File: config.mk
export PLATFORM = asap7
export DESIGN_NAME = regfile_2w_sb
export DESIGN_NICKNAME = d
export VERILOG_FILES = /design/src/rtl/regfile_2w_sb.sv
export SDC_FILE = /design/constraint.sdc
export NUM_CORES = 2
export LEC_CHECK = 0
export BUFFER_PORTS_ARGS = -buffer_cell BUFx2_ASAP7_75t_R
export CORE_MARGIN = 1
export CORE_UTILIZATION = 53
export CORNER = TC
export CTS_CLUSTER_DIAMETER = 40
export CTS_CLUSTER_SIZE = 14
export DETAILED_ROUTE_END_ITERATION = 7
export PLACE_DENSITY = 0.83
export SLEW_MARGIN = 40
export SYNTH_ARGS = -nofsm -noshare
export SYNTH_HDL_FRONTEND = slang
export SYNTH_SLANG_ARGS = --single-unit
File: constraint.sdc
# times in ps, capacitances in fF
create_clock -name CLK -period 360 [get_ports CLK]
set_input_delay 36 -clock CLK [delete_from_list [all_inputs] [get_ports CLK]]
set_output_delay 36 -clock CLK [all_outputs]
set_load 0.5 [all_outputs]
File: src/rtl/regfile_2w_sb.sv
// Two-write/two-read register file with HI/LO pair and a load-use pending scoreboard.
// Reads and HI/LO are combinational with same-cycle write-through; stall flags reads of pending loads.
module regfile_2w_sb #(
  parameter int                 DATA_W  = 32,
  parameter int                 ADDR_W  = 5,
  parameter int                 SP_IDX  = 29,
  parameter logic [DATA_W-1:0]  SP_INIT = 'h2ffc,
  parameter int                 GP_IDX  = 28,
  parameter logic [DATA_W-1:0]  GP_INIT = 'h1800
) (
  input  logic              CLK,
  input  logic              RST,
  input  logic [ADDR_W-1:0] rs1,
  input  logic [ADDR_W-1:0] rs2,
  output logic [DATA_W-1:0] data_r_1,
  output logic [DATA_W-1:0] data_r_2,
  input  logic              we0,
  input  logic [ADDR_W-1:0] rd0,
  input  logic [DATA_W-1:0] wdata0,
  input  logic              we1,
  input  logic [ADDR_W-1:0] rd1,
  input  logic [DATA_W-1:0] wdata1,
  input  logic              hilo_we,
  input  logic [DATA_W-1:0] hi_w,
  input  logic [DATA_W-1:0] lo_w,
  output logic [DATA_W-1:0] hi_r,
  output logic [DATA_W-1:0] lo_r,
  input  logic              pend_en,
  input  logic [ADDR_W-1:0] pend_addr,
  output logic              stall
);

  localparam int NREG = 1 << ADDR_W;

  logic [DATA_W-1:0] r_regs [NREG];
  logic [NREG-1:0]   r_pend;
  logic [DATA_W-1:0] r_hi;
  logic [DATA_W-1:0] r_lo;

  genvar gi;
  generate
    for (gi = 0; gi < NREG; gi++) begin : g_reg
      localparam logic [ADDR_W-1:0] IDX = ADDR_W'(gi);
      localparam logic [DATA_W-1:0] RST_VAL = (gi == SP_IDX) ? SP_INIT :
                                              (gi == GP_IDX) ? GP_INIT : '0;
      if (gi == 0) begin : g_zero
        assign r_regs[gi] = '0;
        assign r_pend[gi] = 1'b0;
      end else begin : g_live
        // Load writeback (port 1) is the younger result, so it takes priority.
        always_ff @(posedge CLK) begin
          if (RST) begin
            r_regs[gi] <= RST_VAL;
          end else if (we1 && (rd1 == IDX)) begin
            r_regs[gi] <= wdata1;
          end else if (we0 && (rd0 == IDX)) begin
            r_regs[gi] <= wdata0;
          end
        end

        // A newly issued load outranks the writeback of the previous one.
        always_ff @(posedge CLK) begin
          if (RST) begin
            r_pend[gi] <= 1'b0;
          end else if (pend_en && (pend_addr == IDX)) begin
            r_pend[gi] <= 1'b1;
          end else if (we1 && (rd1 == IDX)) begin
            r_pend[gi] <= 1'b0;
          end
        end
      end
    end
  endgenerate

  always_ff @(posedge CLK) begin
    if (RST) begin
      r_hi <= '0;
      r_lo <= '0;
    end else if (hilo_we) begin
      r_hi <= hi_w;
      r_lo <= lo_w;
    end
  end

  function automatic logic [DATA_W-1:0] read_port(input logic [ADDR_W-1:0] addr);
    logic [DATA_W-1:0] v;
    v = r_regs[addr];
    if (addr == '0)                  v = '0;
    else if (we1 && (rd1 == addr))   v = wdata1;
    else if (we0 && (rd0 == addr))   v = wdata0;
    return v;
  endfunction

  function automatic logic hit(input logic [ADDR_W-1:0] addr);
    return (addr != '0) && r_pend[addr] && !(we1 && (rd1 == addr));
  endfunction

  logic [DATA_W-1:0] w_rd1_data;
  logic [DATA_W-1:0] w_rd2_data;
  logic              w_stall;

  always_comb begin
    w_rd1_data = read_port(rs1);
    w_rd2_data = read_port(rs2);
    w_stall    = hit(rs1) | hit(rs2);
  end

  always_comb begin
    data_r_1 = '0;
    data_r_2 = '0;
    hi_r     = '0;
    lo_r     = '0;
    stall    = 1'b0;
    if (!RST) begin
      data_r_1 = w_rd1_data;
      data_r_2 = w_rd2_data;
      hi_r     = hilo_we ? hi_w : r_hi;
      lo_r     = hilo_we ? lo_w : r_lo;
      stall    = w_stall;
    end
  end

endmodule

# ---- After elaboration in Yosys (flattened, before gate mapping)
# Cells that the tools add are included.
dict set report totals {
  ff_bits 1087
  input_bits 159
}
dict set report op_classes {
  reduce_logical 169
  n_eq_ne 97
  n_lt_le_gt_ge 4
  bitwise_logic 3
  muxes 147
}
# op count
set ops {}
lappend ops {{two-way mux 32 bit} 78}
lappend ops {{binary-select mux 32 bit (select 5 bit)} 2}
lappend ops {{equality test 5 bit, second input constant} 48}
lappend ops {{nonzero test 2 bit} 62}
lappend ops {{equality test 5 x 4 -> 1 bit, second input constant} 24}
lappend ops {{logical AND 1 bit} 101}
lappend ops {{two-way mux 1 bit} 65}
lappend ops {{equality test 5 x 3 -> 1 bit, second input constant} 12}
lappend ops {{equality test 5 x 2 -> 1 bit, second input constant} 6}
lappend ops {{equality test 5 bit} 4}
lappend ops {{equality test 5 x 1 -> 1 bit, second input constant} 3}
lappend ops {{>= comparator 6 bit, second input constant} 2}
lappend ops {{less-than comparator 5 x 6 -> 1 bit, second input constant} 2}
lappend ops {{NOT 5 -> 6 bit} 2}
lappend ops {{binary-select mux 1 bit (select 5 bit)} 2}
lappend ops {{zero test 5 bit} 2}
lappend ops {{nonzero test 5 bit} 2}
lappend ops {{zero test 1 bit} 2}
lappend ops {{OR 1 bit} 1}

# ---- Depth between registers and ports, before layout
dict set report logic_depth {
  ltp_word 8
  ltp_mapped 11
}

# ---- Worst setup path before layout
# OpenSTA, ideal clock, no wires.
dict set report synth_timing {
  kind {input -> output}
  from {input rd1[1]}
  to {output data_r_2[10]}
  path_slack_ps 43.1
  stages 9
  path_buffers 2
  t_arrival_ps 280.9
  required_time_ps 324.0
  cell_sequence {BUFx3 -> XNOR2x2 -> AND2x2 -> AND4x2 -> INVx2 -> AND2x2 -> BUFx3 -> OA211x2 -> OA21x2}
}
dict set report synth_via {
  elab_chain_len 5
}
# element line
set synth_lines {}
lappend synth_lines {{from (decl)} 21} ;# input logic [ADDR_W-1:0] rd1,
lappend synth_lines {{equality test 5 bit} 89} ;# else if (we1 && (rd1 == addr)) v = wdata1;
lappend synth_lines {{logical AND 1 bit} 89}
lappend synth_lines {{two-way mux 32 bit} 89}
lappend synth_lines {{two-way mux 32 bit} 88} ;# if (addr == '0) v = '0;
lappend synth_lines {{two-way mux 32 bit} 114} ;# if (!RST) begin
lappend synth_lines {{to (decl)} 16} ;# output logic [DATA_W-1:0] data_r_2,
# No other way between the ends.

# ---- Worst setup path after layout
dict set report layout_timing {
  from {input rs1[0]}
  to {output data_r_1[5]}
}
dict set report layout_via {
  elab_chain_len 8
  word_cells_on_any_way 13
  cone_classes {2 x eq/ne; 7 x mux; 1 x bitwise; 3 x reduce/logical}
}
# element line
set layout_lines {}
lappend layout_lines {{from (decl)} 13} ;# input logic [ADDR_W-1:0] rs1,
lappend layout_lines {{NOT 5 -> 6 bit (implied by the code)} 87} ;# v = r_regs[addr];
lappend layout_lines {{binary-select mux 32 bit (select 5 bit)} 87}
lappend layout_lines {{two-way mux 32 bit (implied by the code) (2 in series)} 87}
lappend layout_lines {{two-way mux 32 bit} 90} ;# else if (we0 && (rd0 == addr)) v = wdata0;
lappend layout_lines {{two-way mux 32 bit} 89}
lappend layout_lines {{two-way mux 32 bit (*)} 88}
lappend layout_lines {{two-way mux 32 bit (*)} 114}
lappend layout_lines {{to (decl)} 15} ;# output logic [DATA_W-1:0] data_r_1,
# Mark *: on every way between the ends. The rest lies on a longest branch, timed or not. The select of a mux whose other input is x is not followed.

==> flow_summary.json <==
{
  "outcome": "finished with violations",
  "failed_checks": "setup timing",
  "power.ir.vdd_worst_v": 0.00528,
  "layout_utilization_pct": 58.9,
  "critPathTopFamily": "compound AO/OA/AOI/OAI gates",
  "post_synthesis_adder_cell_area_fraction_pct": 0,
  "synth-async-reset-ratio_pct": 0,
  "grt.total_usage_pct": 20.9,
  "yosysTopAreaCell": "DFFHQNx1_ASAP7_75t_R",
  "mapped_area_um2": 1140,
  "drive_above_1_share_pct": 46.5,
  "finalSetupViolations": 65,
  "drc_violations": 0,
  "first_global_vias": 93458,
  "leakagePower_nw": 1310,
  "synth_top_cells_by_count": "2,150 x OA211x2_ASAP7_75t_R, 1,328 x NAND2x1_ASAP7_75t_R, 1,087 x DFFHQNx1_ASAP7_75t_R, 1,078 x BUFx2_ASAP7_75t_R, 1,020 x AO21x1_ASAP7_75t_R",
  "cts_buffers": 87,
  "grt_setup_unrepaired": "yes",
  "die_area_um2": 2330,
  "worst-path-buf-inv": 3,
  "clock_sink_count": 1087,
  "timing.critical_path.to_type": "primary output",
  "crit_chain": "BUFx10 -> BUFx3 -> OA211x2 -> OR3x1 -> OA211x2 -> AO21x1 -> OA211x2 -> OA21x2 -> BUFx3",
  "fin_ws_ps": -99.1,
  "synth_nets": 10127,
  "dr_total_vias": 109095,
  "numPlacedInstances": 10353,
  "route.detailed.wl_per_inst_um": 3.93,
  "areaGrowthSynthToFinish_pct": 10.8,
  "htree_levels": 3,
  "yosys_warnings": 1,
  "initialDrtViolationCount": 4272,
  "slowest_delay_ps": 77,
  "finalNonFillerCells": 10892,
  "yosysSeqAreaShare_pct": 27.9,
  "start_util_pct": 53.2,
  "worst_pin_slew_ps": 187,
  "routed_via_density": 10.0,
  "n_antenna_cell": 0,
  "finish.net_count": 10617,
  "routed_wl_um": 42800,
  "yosys_most_used_dff": "DFFHQNx1_ASAP7_75t_R",
  "complex_gate_fraction_of_the_synthesized_area_pct": 38.4,
  "worst_clock_skew_ps": 0,
  "die_width_um": 48.3,
  "n_fill_cell": 9604,
  "final_number_of_max_transition_violations": 0,
  "critical_path.max_fanout": 34,
  "design.core.area_um2": 2140,
  "drv_cap": 0,
  "cell_row_count": 171,
  "place_hpwl_um": 28400,
  "ys_seq_elements": 1087,
  "wire_length_of_the_first_global_routing_pass_um": 59000,
  "synth.top_cells.by_area": "DFFHQNx1_ASAP7_75t_R 28%, OA211x2_ASAP7_75t_R 22%, NAND2x1_ASAP7_75t_R 10%",
  "total_i_o_pin_count": 288,
  "place_congestion": 0.681,
  "main_combinational_cell_family_by_area_after_synthesis": "compound AO/OA/AOI/OAI gates",
  "post_synth.cell_area_avg_um2": 0.114,
  "synth_top_area_share_pct": 27.9,
  "timing.critical_path.arrival_ps": 423,
  "cts_tree": "built",
  "clock_latency_ps": 105,
  "clk_root_buffer_cell": "BUFx16f_ASAP7_75t_R",
  "final_period_minus_worst_setup_slack_ps": 459,
  "timing.critical_path.mode_cell": "OA211x2_ASAP7_75t_R",
  "grt_overflow_total": 0,
  "fmax_ghz": 2.18,
  "layout_worst_path_cycle_share_pct": 128,
  "maxSlewHeadroom_pct": 41.6,
  "max-clock-path-buffers": 3,
  "worst-endpoint-required_ps": 324,
  "power_density_nw_per_um2": 7720,
  "synth_most_common_cell": "OA211x2_ASAP7_75t_R",
  "crit_path_start_kind": "input port",
  "largest_net_degree_at_the_start_of_global_routing": 119,
  "hold_path.class": "in -> reg",
  "clk_pin_slew_worst_paths_ps": 16,
  "synth.lib_cells_used.distinct": 37,
  "antenna_violating_nets_post_route": 0,
  "worstSetupPathType": "in -> out",
  "syn-instance-count": 9968,
  "port_buffers": 287,
  "hold_vio_cnt_final": 0,
  "synth_xor_xnor_area_share_pct": 0.212,
  "die_height_um": 48.3,
  "drt_first_pass_iters": 6,
  "cpMaxStageDelayCell": "BUFx3_ASAP7_75t_R",
  "synth_simple_gate_area_share_pct": 21.6
}
## area by class of cell
cell class / instances / area (µm²) / share of cell area [%]
Tap cell: 428 / 12.5 / 0.991
Timing Repair Buffer: 1653 / 164 / 13.0
Inverter: 916 / 40.7 / 3.23
Clock buffer: 88 / 37.4 / 2.97
Sequential cell: 1087 / 317 / 25.2
Multi-Input combinational cell: 6712 / 684 / 54.4
Clock inverter: 7 / 2.83 / 0.225
Timing Repair inverter: 1 / 0.117 / 0.00926
## state kept, by name, summed over array words and instances (netlist names)
register and count:
r_regs 992, r_hi 32, r_lo 32, r_pend 31
## what timing repair did
action                                 4_1_cts  5_1_grt
setup endpoints to repair                   65       65
setup buffers                              109       37
gates resized for setup                     87       37
hold buffers                               293        0
pin swaps                                  386      183
endpoints found under the hold margin      406        0
gates cloned                                 0        4
## path summary, 6_finish.rpt
kind	startpoint	to	slack (ps)	cells past startpoint
hold / removal	lo_w[8]	r_lo[8]	17	5
hold reg to reg	r_pend[29]	r_pend[29]	70	2
setup reg to reg	r_regs[285]	r_regs[285]	167	6
setup / recovery	rs1[0]	data_r_1[5]	-99	9
## tightest hold or removal path: stages
cell and delay, ps:
BUFx2_ASAP7_75t_R 15, BUFx2_ASAP7_75t_R 17, BUFx2_ASAP7_75t_R 17, OA211x2_ASAP7_75t_R 32
BUFx2_ASAP7_75t_R 20
## cells by family (layout without fill, tap and decap cells)
family / after synthesis / count (layout)
xor gates and xnor gates: 15 / 15
AOI/OAI and AO/OA: 3911 / 3911
and+or+nand+nor: 2786 / 2786
buffers and inverters: 2169 / 2665
DFF: 1087 / 1087
## metal layers
| layer | vias to the layer above | part of all wire [%] | global-route usage, % | routed length, µm |
|---|---|---|---|---|
| M7 | - | 0.22 | 0.255 | 95 |
| M6 | 31 | 0.63 | 0.382 | 271 |
| M5 | 214 | 8.6 | 10.5 | 3670 |
| M4 | 2558 | 23 | 11.2 | 9830 |
| M3 | 14590 | 44 | 39.9 | 19000 |
| M2 | 55708 | 23 | 41.2 | 10000 |
| M1 | 35994 | - | - | - |
## power breakdown
part	total (mW)	leakage (nW)	internal (mW)	switching (mW)
clock	3.88	63.9	2.39	1.49
combinational	2.06	1010	0.979	1.08
sequential	3.78	239	3.72	0.0652
## layout by cell type (no fill, tap or decap), types with 4 or more instances in the layout
| cell | Yosys | routed |
|---|---|---|
| AND2x2_ASAP7_75t_R | 732 | 727 |
| AND2x4_ASAP7_75t_R | 1 | 6 |
| AND3x1_ASAP7_75t_R | 135 | 134 |
| AND4x1_ASAP7_75t_R | 57 | 57 |
| AO21x1_ASAP7_75t_R | 1020 | 1005 |
| AO21x2_ASAP7_75t_R | 0 | 15 |
| AO221x1_ASAP7_75t_R | 198 | 198 |
| AO22x1_ASAP7_75t_R | 99 | 99 |
| AO32x1_ASAP7_75t_R | 20 | 20 |
| AOI21x1_ASAP7_75t_R | 14 | 14 |
| AOI22x1_ASAP7_75t_R | 153 | 153 |
| BUFx10_ASAP7_75t_R | 0 | 19 |
| BUFx12f_ASAP7_75t_R | 3 | 10 |
| BUFx16f_ASAP7_75t_R | 0 | 10 |
| BUFx2_ASAP7_75t_R | 1078 | 509 |
| BUFx24_ASAP7_75t_R | 0 | 86 |
| BUFx3_ASAP7_75t_R | 137 | 757 |
| BUFx6f_ASAP7_75t_R | 16 | 345 |
| CKINVDCx16_ASAP7_75t_R | 0 | 4 |
| DFFHQNx1_ASAP7_75t_R | 1087 | 1087 |
| INVx1_ASAP7_75t_R | 907 | 902 |
| INVx2_ASAP7_75t_R | 6 | 7 |
| NAND2x1_ASAP7_75t_R | 1328 | 1328 |
| NOR2x1_ASAP7_75t_R | 259 | 259 |
| OA211x2_ASAP7_75t_R | 2150 | 2150 |
| OA21x2_ASAP7_75t_R | 152 | 152 |
| OAI21x1_ASAP7_75t_R | 95 | 95 |
| OAI22x1_ASAP7_75t_R | 7 | 7 |
| OR2x2_ASAP7_75t_R | 32 | 32 |
| OR3x1_ASAP7_75t_R | 219 | 218 |
| OR4x1_ASAP7_75t_R | 16 | 15 |
| XNOR2x2_ASAP7_75t_R | 14 | 14 |
## per-stage QoR
stage               power [mW]  TNS [ps]  hold WS [ps]  cell area, µm²  setup WS [ps]
floorplan                 5.30         0          54.1            1140           43.1
global placement          5.75     -4233          68.5            1180          -66.4
detailed placement        5.77     -4594          69.2            1180          -73.0
CTS                       9.57     -5230       0.00416            1250           -114
global route              9.80     -5114          10.4            1260           -108
finish                    9.72     -5032          16.8            1260          -99.1
No activity file was read; power rests on OpenSTA's default activity.
